--- src/rtl/fifo_rd_stream_adapter_if.sv ---
// Read-port and stream handshake bundle between asyn_fifo, fifo_rd_stream_adapter and the downstream sink.
// The master modport is the adapter side; the slave modport is its environment (FIFO read port and stream sink).
interface fifo_rd_stream_adapter_if #(
  parameter int DSIZE = 8
);
  logic             O_rinc;
  logic             I_rempty;
  logic [DSIZE-1:0] I_rdata;
  logic             O_tvalid;
  logic             I_tready;
  logic [DSIZE-1:0] O_tdata;
  logic             O_tlast;

  modport master (
    output O_rinc,
    input  I_rempty,
    input  I_rdata,
    output O_tvalid,
    input  I_tready,
    output O_tdata,
    output O_tlast
  );

  modport slave (
    input  O_rinc,
    output I_rempty,
    output I_rdata,
    input  O_tvalid,
    output I_tready,
    input  O_tdata,
    input  O_tlast
  );
endinterface

--- src/rtl/fifo_rd_stream_adapter.sv ---
// Pops asyn_fifo words into a 2-entry skid buffer and presents them as a valid/ready stream with O_tlast framing.
// Optional sequence checker enabled by defining FIFO_RD_SEQ_CHK_EN.
module fifo_rd_stream_adapter #(
  parameter int DSIZE     = 8,
  parameter int FRAME_LEN = 8
) (
  input  logic                    I_rclk,
  input  logic                    I_rrst,
  fifo_rd_stream_adapter_if.master bus,
  output logic [1:0]              O_level,
  output logic                    O_seq_err
);
  localparam int FCW = $clog2(FRAME_LEN + 1);
  localparam logic [FCW-1:0] LAST_BEAT = FCW'(FRAME_LEN - 1);

  logic [DSIZE-1:0] head_q, head_d;
  logic [DSIZE-1:0] tail_q, tail_d;
  logic [1:0]       level_q, level_d;
  logic             inflight_q, inflight_d;
  logic [FCW-1:0]   count_q, count_d;
  logic             tvalid;
  logic             fire;
  logic             rinc;
  logic [1:0]       level_after_fire;

  assign tvalid = (level_q != 2'd0);
  assign fire   = tvalid & bus.I_tready;

  always_comb begin
    // Words already held plus the one arriving this cycle, minus the one leaving, must stay below 2.
    rinc = ~I_rrst & ~bus.I_rempty &
           (({1'b0, level_q} + {2'b00, inflight_q}) < (3'd2 + {2'b00, fire}));
    inflight_d       = rinc;
    head_d           = head_q;
    tail_d           = tail_q;
    count_d          = count_q;
    level_after_fire = level_q - {1'b0, fire};
    if (fire) begin
      head_d  = tail_q;
      count_d = (count_q == LAST_BEAT) ? '0 : count_q + 1'b1;
    end
    if (inflight_q) begin
      if (level_after_fire == 2'd0) head_d = bus.I_rdata;
      else                          tail_d = bus.I_rdata;
    end
    level_d = level_after_fire + {1'b0, inflight_q};
  end

  always_ff @(posedge I_rclk) begin
    if (I_rrst) begin
      head_q     <= '0;
      tail_q     <= '0;
      level_q    <= 2'd0;
      inflight_q <= 1'b0;
      count_q    <= '0;
    end else begin
      head_q     <= head_d;
      tail_q     <= tail_d;
      level_q    <= level_d;
      inflight_q <= inflight_d;
      count_q    <= count_d;
    end
  end

  assign bus.O_rinc   = rinc;
  assign bus.O_tvalid = tvalid;
  assign bus.O_tdata  = head_q;
  assign bus.O_tlast  = tvalid & (count_q == LAST_BEAT);
  assign O_level      = level_q;

`ifdef FIFO_RD_SEQ_CHK_EN
  logic [DSIZE-1:0] expect_q, expect_d;
  logic             seq_err_q, seq_err_d;

  // Every captured word must be one more than the previous capture; the first expected word is 1.
  always_comb begin
    expect_d  = expect_q;
    seq_err_d = seq_err_q;
    if (inflight_q) begin
      if (bus.I_rdata != expect_q) seq_err_d = 1'b1;
      expect_d = bus.I_rdata + 1'b1;
    end
  end

  always_ff @(posedge I_rclk) begin
    if (I_rrst) begin
      expect_q  <= DSIZE'(1);
      seq_err_q <= 1'b0;
    end else begin
      expect_q  <= expect_d;
      seq_err_q <= seq_err_d;
    end
  end

  assign O_seq_err = seq_err_q;
`else
  assign O_seq_err = 1'b0;
`endif
endmodule

--- src/flat_wrapper.sv ---
// flat-port wrapper written by rule: the top's interface ports become plain ports
module fifo_rd_stream_adapter_flat 
#(
  parameter int DSIZE     = 8,
  parameter int FRAME_LEN = 8
)
  (I_rclk, I_rrst, O_level, O_seq_err, bus_O_rinc, bus_I_rempty, bus_I_rdata, bus_O_tvalid, bus_I_tready, bus_O_tdata, bus_O_tlast);
  fifo_rd_stream_adapter_if #(.DSIZE(DSIZE)) bus_i ();
  input  logic I_rclk;
  input  logic I_rrst;
  output logic [1:0] O_level;
  output logic O_seq_err;
  output wire logic [$bits(bus_i.O_rinc)-1:0] bus_O_rinc;
  input wire logic [$bits(bus_i.I_rempty)-1:0] bus_I_rempty;
  input wire logic [$bits(bus_i.I_rdata)-1:0] bus_I_rdata;
  output wire logic [$bits(bus_i.O_tvalid)-1:0] bus_O_tvalid;
  input wire logic [$bits(bus_i.I_tready)-1:0] bus_I_tready;
  output wire logic [$bits(bus_i.O_tdata)-1:0] bus_O_tdata;
  output wire logic [$bits(bus_i.O_tlast)-1:0] bus_O_tlast;
  assign bus_O_rinc = bus_i.O_rinc;
  assign bus_i.I_rempty = bus_I_rempty;
  assign bus_i.I_rdata = bus_I_rdata;
  assign bus_O_tvalid = bus_i.O_tvalid;
  assign bus_i.I_tready = bus_I_tready;
  assign bus_O_tdata = bus_i.O_tdata;
  assign bus_O_tlast = bus_i.O_tlast;
  fifo_rd_stream_adapter #(.DSIZE(DSIZE), .FRAME_LEN(FRAME_LEN)) u_core (.I_rclk(I_rclk), .I_rrst(I_rrst), .bus(bus_i), .O_level(O_level), .O_seq_err(O_seq_err));
endmodule
--- config.mk ---
export PLATFORM = asap7
export DESIGN_NAME = fifo_rd_stream_adapter_flat
export DESIGN_NICKNAME = d
export VERILOG_FILES = /design/src/rtl/fifo_rd_stream_adapter_if.sv /design/src/rtl/fifo_rd_stream_adapter.sv /design/src/flat_wrapper.sv
export SDC_FILE = /design/constraint.sdc
export NUM_CORES = 1
export LEC_CHECK = 0
export ABC_AREA = 1
export BUFFER_PORTS_ARGS = -buffer_cell BUFx4_ASAP7_75t_R
export CAP_MARGIN = 15
export CORE_MARGIN = 2.5
export CORE_UTILIZATION = 41
export CORNER = WC
export DETAILED_ROUTE_END_ITERATION = 10
export PLACE_DENSITY_LB_ADDON = 0.08
export SYNTH_ARGS = -nofsm -noshare
export SYNTH_HDL_FRONTEND = slang
export SYNTH_SLANG_ARGS = --single-unit
--- constraint.sdc ---
# times in ps, capacitances in fF
create_clock -name I_rclk -period 310 [get_ports I_rclk]
set_input_delay 46.5 -clock I_rclk [delete_from_list [all_inputs] [get_ports I_rclk]]
set_output_delay 46.5 -clock I_rclk [all_outputs]
set_load 1 [all_outputs]
==> results of run 1 <==
[final timing paths]
path,endpoint,slack [ps],depth (start not counted)
worst min-delay path,u_core.O_level[1]$_SDFF_PP0_,12,2
worst min register to register,u_core.count_q[3]$_SDFFE_PP0P_,79,1
worst max-delay path,bus_O_rinc,-67,6
worst max register to register,u_core.tail_q[2]$_SDFFE_PP0P_,-47,7
[worst reg2reg max path: stages (launching register included)]
cell and delay (ps):
DFFHQNx1 98, BUFx2 38, BUFx2 29, OAI21x1 33, BUFx3 39, NAND2x2 38, AOI21x1 27, OA21x2 35
[metrics by stage]
step                       util  hold slack [ps]
after floorplan               -             56.7
after global placement    0.516             79.8
after detailed placement  0.516             80.7
after CTS                 0.533             9.66
after global routing      0.538             6.29
final                     0.538             12.0
[flip-flops by register name, indices dropped and copies added, names as in the netlist]
signal,count
u_core.O_level,2
u_core.bus.O_tdata,8
u_core.count_q,4
u_core.inflight_q,1
u_core.tail_q,8
[layout make-up]
type,instances,area (µm²)
Multi-Input combinational cell,95,10.7
Tap cell,50,1.46
Sequential cell,23,6.71
Tie cell,1,0.0437
Inverter,32,1.41
Timing Repair Buffer,46,4.55
Clock buffer,4,0.292
Fill cell,261,21.5
[power by group through the flow]
stage	combinational (mW)	sequential, mW	clock [mW]
3_3_place_gp	0.0375	0.0779	0
5_1_grt	0.0426	0.0750	0.0338
2_1_floorplan	0.0273	0.0775	0
6_report	0.0403	0.0748	0.0309
4_1_cts	0.0401	0.0748	0.0319
3_5_place_dp	0.0378	0.0779	0
[kinds of logic after synthesis]
| group | after synthesis |
|---|---|
| DFF | 23 |
| and+or+nand+nor | 60 |
| buffers and inverters | 42 |
| other | 1 |
| AOI/OAI and AO/OA | 35 |
[metal layers]
| layer | part of all wire | track usage | wire length, µm |
|---|---|---|---|
| M5 | 0.064 | 0.0146 | 22 |
| M6 | 0 | 0 | 0 |
| M2 | 0.42 | 0.0694 | 146 |
| M4 | 0.087 | 0.0166 | 30 |
| M7 | 0 | 0 | 0 |
| M3 | 0.42 | 0.0568 | 146 |
[placed cells by master (no fill, tap or decap), drive strengths merged, types with 2 or more instances in the layout]
cell and count:
NOR3 8, NOR2 23, NAND2 13, NAND3 9, DFFHQN 23, BUF 50, AO21 3, INV 32
OAI21 2, OR3 2, AND3 4, OA21 8, AOI21 21
[what timing repair did]
item	4_1_cts	5_1_grt
setup buffers	5	2
pin swaps	4	4
hold endpoints to repair	0	0
setup endpoints to repair	21	23
resized for setup	6	4
==> results.json, run 1 <==
{
  "status": "finished with violations",
  "violations": "setup timing",
  "num_rows": 25,
  "drive_above_1_share": 0.318,
  "ys.warnings.count": 1,
  "p_sw_frac": 0.299,
  "dieHeight_um": 12.0,
  "syn_nets": 173,
  "dieArea_um2": 143,
  "drtIter0Drc": 44,
  "cts_tree": "built",
  "synth_comb_area_leader": "simple AND/OR/NAND/NOR gates",
  "synth-seq-cells": 23,
  "clock_skew_ps": 6.63,
  "synth_compound_area_frac": 0.198,
  "pwr_density_cell_nw_per_um2": 5810,
  "period_share": 1.22,
  "slowest_delay_ps": 98,
  "p_int_uw": 102,
  "cp_slowest_cell": "DFFHQNx1",
  "core_um2": 46.7,
  "p_seq_frac": 0.513,
  "critPathMaxFanout": 5,
  "comb_power_share": 0.276,
  "ctsHoldBuffers": 0,
  "synth_area_um2": 19.9,
  "grt_overflow_total": 0,
  "placedCellCount": 240,
  "clkTransAtPathRegs_ps": 61,
  "track_usage": 0.0321,
  "netlist_instances": 161,
  "io_buffers": 24,
  "grt_max_degree": 17,
  "synthXorXnorAreaFrac": 0,
  "ant_nets": 0,
  "yosysMostFrequentCell": "INVx1",
  "finalHoldViolCount": 0,
  "area_growth_pct": 26.1,
  "critPathArrivalTime_ps": 331,
  "synth.distinct_cells": 21,
  "crit_type": "flip-flop to primary output",
  "yosys_most_used_dff": "DFFHQNx1",
  "min-delay-start": "I_rrst",
  "synth_commonest_cells": "INVx1, DFFHQNx1, AOI21x1, NOR2x1, NAND2x1",
  "pin_count": 26,
  "rsz0062_at_grt": "yes",
  "netlist.area_leader.share": 0.337,
  "grt_pass1_vias": 1315,
  "switching_power_uw": 43.6,
  "synthAdderAreaFrac": 0,
  "cpMostUsedCell": "NAND2x1",
  "start_kind": "flip-flop",
  "yosysSeqAreaShare": 0.337,
  "drcViolationCount": 0,
  "routed_wl_um": 346,
  "gp_congestion": 0.492,
  "syn_area_per_cell_um2": 0.124,
  "synth.largest_area_cell": "DFFHQNx1",
  "tightest_slew_ps": 106,
  "stdcell_count": 251,
  "slew_violations": 0,
  "grt_pass1_wl_um": 594,
  "routedWlPerCell_um": 1.38,
  "required_ps": 264,
  "tns_ps": -844,
  "dp_hpwl_um": 298,
  "cts_root_buffer": "BUFx2",
  "place_ws_ps": -19.8,
  "p_clk_frac": 0.212,
  "clock-sinks": 23,
  "min_period_ps": 377,
  "htreeDepth": 1,
  "placed_area_um2": 24.1,
  "worst_slack_ps": -67.1,
  "worstSetupStartpoint": "u_core.O_level[0]$_SDFF_PP0_",
  "fin_nets": 214,
  "p_leak_nw": 333,
  "crit_family": "flip-flops",
  "start_util": 0.427,
  "maxCapViolCount": 0,
  "vias_per_cell": 5.17,
  "crit_chain": "BUFx6f > NOR2x2 > NAND2x1 > NAND2x1 > AOI21x1 > BUFx4f",
  "async_reset_ff_frac": 0,
  "hold_class": "primary input to flip-flop",
  "antenna_cells": 0,
  "finalInstanceArea_um2": 25.1,
  "ir_drop_uv": 1420,
  "setup_violations": 19,
  "synthTopCellsByArea": "DFFHQNx1, AOI21x1, NOR2x1",
  "p_total_uw": 146,
  "fmax_mhz": 2650,
  "r2r-start": "u_core.O_level[0]$_SDFF_PP0_",
  "die_w_um": 12.0,
  "cts_made_buffers": 3,
  "synth-simple-area-share": 0.335,
  "cts_buffer_depth": 2,
  "relSlewSlack": 0.668,
  "firstDrtPassIters": 3,
  "critPathCaptureType": "primary output",
  "clk_latency_ps": 72,
  "vias": 1298,
  "worst-path-buf-inv": 2
}
(Power assumes the default switching activity.)
==> run 2, diff against run 1 <==
--- a/config.mk
+++ b/config.mk
@@ -9,7 +9,7 @@
 export BUFFER_PORTS_ARGS = -buffer_cell BUFx4_ASAP7_75t_R
 export CAP_MARGIN = 15
 export CORE_MARGIN = 2.5
-export CORE_UTILIZATION = 41
+export CORE_UTILIZATION = 44
 export CORNER = WC
 export DETAILED_ROUTE_END_ITERATION = 10
 export PLACE_DENSITY_LB_ADDON = 0.08
==> constraint.sdc (replaced) <==
# times in ps, capacitances in fF
create_clock -name I_rclk -period 360 [get_ports I_rclk]
set_input_delay 54 -clock I_rclk [delete_from_list [all_inputs] [get_ports I_rclk]]
set_output_delay 54 -clock I_rclk [all_outputs]
set_load 1 [all_outputs]
==> results.json, run 2 (synthesized netlist as in run 1, its figures left out) <==
{
  "wl_m3_um": 147,
  "p_total_uw": 124,
  "htreeDepth": 1,
  "layout_common_cells": "INVx1, DFFHQNx1, NOR2x1, AOI21x1, BUFx4",
  "track_usage": 0.0326,
  "crit_family": "flip-flops",
  "ir_drop_uv": 1600,
  "core_um2": 43.0,
  "critPathMaxFanout": 6,
  "pin_count": 26,
  "finalHoldViolCount": 0,
  "cp_slowest_cell": "DFFHQNx1",
  "vias_per_cell": 5.32,
  "area_growth_pct": 23.1,
  "worst-path-buf-inv": 2,
  "critPathArrivalTime_ps": 349,
  "hold_class": "primary input to flip-flop",
  "crit_chain": "NOR2x1 > BUFx3 > OAI21x1 > AOI21x1 > BUFx4f",
  "cts_made_buffers": 3,
  "grt_pass1_wl_um": 588,
  "maxCapViolCount": 0,
  "violations": "setup timing",
  "min_period_ps": 403,
  "place_ws_ps": -5.17,
  "ctsHoldBuffers": 0,
  "firstDrtPassIters": 3,
  "critPathCaptureType": "primary output",
  "period_share": 1.12,
  "routedWlPerCell_um": 1.44,
  "clock-sinks": 23,
  "worst_slack_ps": -42.7,
  "crit_type": "flip-flop to primary output",
  "gp_congestion": 0.486,
  "ant_nets": 0,
  "setup_violations": 10,
  "stdcell_count": 246,
  "relSlewSlack": 0.642,
  "clkTransAtPathRegs_ps": 60,
  "rsz0062_at_grt": "yes",
  "grt_max_degree": 17,
  "drive_above_1_share": 0.298,
  "grt_pass1_vias": 1279,
  "routed_wl_um": 354,
  "cts_root_buffer": "BUFx2",
  "drcViolationCount": 0,
  "drtIter0Drc": 11,
  "required_ps": 306,
  "final_common_cell": "INVx1",
  "vias": 1308,
  "postLayoutCoreUtil": 0.570,
  "die_w_um": 11.7,
  "start_kind": "flip-flop",
  "p_leak_nw": 317,
  "wl_m2_um": 157,
  "antenna_cells": 0,
  "placedCellCount": 229,
  "fin_nets": 211,
  "dieArea_um2": 138,
  "cts_tree": "built",
  "slew_violations": 0,
  "dp_hpwl_um": 287,
  "fmax_mhz": 2480,
  "pwr_density_cell_nw_per_um2": 5050,
  "slowest_delay_ps": 118,
  "status": "finished with violations",
  "m4_length_um": 29,
  "clock_skew_ps": 6.29,
  "io_buffers": 24,
  "num_rows": 24,
  "start_util": 0.463,
  "dieHeight_um": 11.7,
  "grt_overflow_total": 0,
  "clk_latency_ps": 71,
  "cts_buffer_depth": 2,
  "fill_cells": 245,
  "tightest_slew_ps": 115
}
## run 2: metal layers
metal / vias up / track usage / share of wire
M5: 0 / 0.0122 / 0.056
M1: 571 / - / -
M3: 43 / 0.0550 / 0.42
M7: - / 0 / 0
M2: 680 / 0.0753 / 0.44
M6: 0 / 0 / 0
M4: 14 / 0.0170 / 0.082
## run 2: worst paths after layout
path                            slack, ps                               end                           start  cells after the start
worst max register to register        -12  u_core.bus.O_tdata[5]$_SDFF_PP0_    u_core.O_level[0]$_SDFF_PP0_                      7
worst min-delay path                   19      u_core.O_level[0]$_SDFF_PP0_                          I_rrst                      2
worst max-delay path                  -43                        bus_O_rinc    u_core.O_level[0]$_SDFF_PP0_                      5
worst min register to register         80    u_core.count_q[3]$_SDFFE_PP0P_  u_core.count_q[3]$_SDFFE_PP0P_                      1
## run 2: worst reg2reg max path, stage by stage (launching register included)
cell and delay [ps]:
DFFHQNx1 118, BUFx2 48, OAI21x1 42, NOR2x2 41, BUFx6f 41, NOR2x1 21
NOR2x1 20, AOI21x1 20
## run 2: area by class of cell
class	count	area, µm²	area share
Multi-Input combinational cell	95	10.6	0.432
Sequential cell	23	6.71	0.273
Timing Repair Buffer	43	4.08	0.166
Inverter	32	1.40	0.0571
Tap cell	48	1.40	0.0571
Clock buffer	4	0.292	0.0119
Tie cell	1	0.0437	0.00178
## run 2: where the power goes
| group | switching (mW) | total [mW] | internal [mW] |
|---|---|---|---|
| clock | 0.0177 | 0.0265 | 0.00884 |
| sequential | 0.00164 | 0.0647 | 0.0630 |
| combinational | 0.0178 | 0.0326 | 0.0145 |
| total | 0.0371 | 0.124 | 0.0864 |
## run 2: what timing repair did
action                     4_1_cts  5_1_grt
setup buffers                    9        4
pin swaps                        5        6
gates resized for setup          7        0
setup endpoints to repair       11       18
## run 2: stage by stage
step                cell area [µm²]  hold slack [ps]  TNS (ps)
global placement               23.1             79.5         0
detailed placement             23.1             80.7     -34.9
global route                   24.5             14.2      -299
CTS                            24.2             17.1      -121
floorplan                      19.9             64.2         0
finish                         24.5             18.5      -122
==> run 3, diff against run 2 <==
--- a/config.mk
+++ b/config.mk
@@ -5,7 +5,6 @@
 export SDC_FILE = /design/constraint.sdc
 export NUM_CORES = 1
 export LEC_CHECK = 0
-export ABC_AREA = 1
 export BUFFER_PORTS_ARGS = -buffer_cell BUFx4_ASAP7_75t_R
 export CAP_MARGIN = 15
 export CORE_MARGIN = 2.5
==> results.json, run 3 <==
{
  "io_buffers": 24,
  "num_rows": 22,
  "gp_congestion": 0.476,
  "cts_buffer_depth": 2,
  "min_period_ps": 367,
  "p_int_uw": 113,
  "clock-sinks": 23,
  "m4_length_um": 38,
  "synthXorXnorAreaFrac": 0.0459,
  "track_usage": 0.0325,
  "drcViolationCount": 0,
  "relSlewSlack": 0.473,
  "cts_root_buffer": "BUFx2",
  "finalHoldViolCount": 0,
  "comb_power_share": 0.321,
  "tightest_slew_ps": 169,
  "grt_overflow_total": 0,
  "fill_cells": 205,
  "cts_made_buffers": 3,
  "async_reset_ff_frac": 0,
  "grt_pass1_wl_um": 526,
  "r2r_slack_ps": 6,
  "clock_skew_ps": 8.17,
  "stdcell_count": 209,
  "worst_slack_ps": -7.28,
  "syn_nets": 146,
  "die_w_um": 11.3,
  "synth_area_um2": 17.5,
  "switching_power_uw": 40.2,
  "crit_type": "flip-flop to primary output",
  "drtIter0Drc": 36,
  "pwr_density_cell_nw_per_um2": 7080,
  "core_um2": 36.9,
  "violations": "setup timing",
  "ant_nets": 0,
  "p_seq_frac": 0.458,
  "area_growth_pct": 24.5,
  "synth_comb_area_leader": "simple AND/OR/NAND/NOR gates",
  "grt_pass1_vias": 1118,
  "dieArea_um2": 128,
  "start_kind": "flip-flop",
  "layout_common_cells": "DFFHQNx1, BUFx4, INVx1, BUFx2, AND3x1",
  "hold_class": "primary input to flip-flop",
  "synth-seq-cells": 23,
  "dieHeight_um": 11.3,
  "netlist_instances": 134,
  "synthTopCellsByArea": "DFFHQNx1, AOI211x1, AND3x1",
  "wl_m2_um": 127,
  "netlist.area_leader.share": 0.384,
  "critPathArrivalTime_ps": 313,
  "dp_hpwl_um": 240,
  "p_clk_frac": 0.221,
  "p_total_uw": 154,
  "ir_drop_uv": 2720,
  "clk_latency_ps": 73,
  "yosysMostFrequentCell": "DFFHQNx1",
  "placedCellCount": 191,
  "vias_per_cell": 5.45,
  "critPathMaxFanout": 3,
  "final-seq-area_um2": 6.71,
  "final_common_cell": "DFFHQNx1",
  "synth_compound_area_frac": 0.205,
  "critPathCaptureType": "primary output",
  "period_share": 1.02,
  "antenna_cells": 0,
  "maxCapViolCount": 0,
  "wl_m3_um": 144,
  "yosysSeqAreaShare": 0.384,
  "cts_tree": "built",
  "grt_max_degree": 17,
  "setup_violations": 2,
  "routed_wl_um": 323,
  "slew_violations": 0,
  "p_sw_frac": 0.261,
  "ys.warnings.count": 1,
  "yosys_most_used_dff": "DFFHQNx1",
  "start_util": 0.473,
  "rsz0062_at_grt": "yes",
  "status": "finished with violations",
  "syn_area_per_cell_um2": 0.130,
  "fin_nets": 178,
  "fmax_mhz": 2720,
  "multi_input_area_um2": 8.08,
  "synth-simple-area-share": 0.211,
  "synth.largest_area_cell": "DFFHQNx1",
  "synth.distinct_cells": 23,
  "synth_commonest_cells": "DFFHQNx1, INVx1, AND3x1",
  "drive_above_1_share": 0.527,
  "clkTransAtPathRegs_ps": 58,
  "pin_count": 26,
  "required_ps": 306,
  "firstDrtPassIters": 2,
  "p_leak_nw": 315,
  "htreeDepth": 1,
  "vias": 1140,
  "routedWlPerCell_um": 1.55,
  "synthAdderAreaFrac": 0
}
==> run 3: final cells by class <==
class	count	area share
clock buffer	4	0.0195
tie	1	0.00201
sequential	23	0.309
inverter	17	0.0349
timing repair buffer	45	0.204
multi-input combinational	75	0.372
tap	44	0.0591
==> run 3: path summary, 6_finish.rpt <==
kind | depth (start not counted) | from | to
worst max register to register | 5 | u_core.O_level[0]$_SDFF_PP0_ | u_core.count_q[0]$_SDFFE_PP0P_
worst min register to register | 2 | u_core.count_q[3]$_SDFFE_PP0P_ | u_core.count_q[3]$_SDFFE_PP0P_
worst min-delay path | 3 | bus_I_rempty | u_core.inflight_q$_SDFF_PP0_
worst max-delay path | 4 | u_core.O_level[1]$_SDFF_PP0_ | bus_O_rinc
==> run 3: through the flow <==
stage | cell area, µm² | setup WS, ps | utilization | TNS (ps) | hold WS, ps
floorplan | 17.5 | 16.6 | - | 0 | 67.4
global placement | 19.9 | 18.7 | 0.540 | 0 | 100
detailed placement | 19.9 | 17.2 | 0.540 | 0 | 101
CTS | 21.2 | -13.5 | 0.575 | -19.5 | 11.0
global route | 21.7 | -23.6 | 0.589 | -53.3 | 9.04
finish | 21.7 | -7.28 | 0.589 | -11.5 | 13.2
==> run 3: per-layer routing <==
metal  part of all wire  GRT usage  up-vias
M1                    -          -      489
M2                 0.39     0.0693      578
M3                 0.45     0.0564       58
M4                 0.12     0.0215       15
M5                0.040     0.0125        0
M6                    0          0        0
M7                    0          0        -
==> run 3: kinds of logic (layout without fill, tap and decap cells) <==
group | count (synthesis) | after routing
simple gates | 42 | 42
buf+inv | 35 | 66
compound gates | 28 | 28
flops | 23 | 23
xor+xnor | 5 | 5
other cells | 1 | 1
==> run 3: power groups by stage <==
stage | clock network, mW | logic [mW] | registers [mW]
2_1_floorplan | 0 | 0.0304 | 0.0732
3_3_place_gp | 0 | 0.0414 | 0.0734
3_5_place_dp | 0 | 0.0417 | 0.0734
4_1_cts | 0.0349 | 0.0469 | 0.0705
5_1_grt | 0.0365 | 0.0524 | 0.0709
6_report | 0.0340 | 0.0494 | 0.0705
==> run 3: repair_timing <==
| action | 4_1_cts | 5_1_grt |
|---|---|---|
| setup buffers | 10 | 4 |
| pin swaps | 3 | 0 |
| gates cloned | 0 | 0 |
| gates resized for setup | 6 | 9 |
| setup endpoints to repair | 3 | 13 |
| endpoints found under the hold margin | 0 | 0 |
| hold buffers | 0 | 0 |
==> run 3: critical path: stages, from the launching register on <==
cell	delay, ps
DFFHQNx1	102
AO21x1	42
AO22x2	42
AND3x1	28
BUFx4f	28
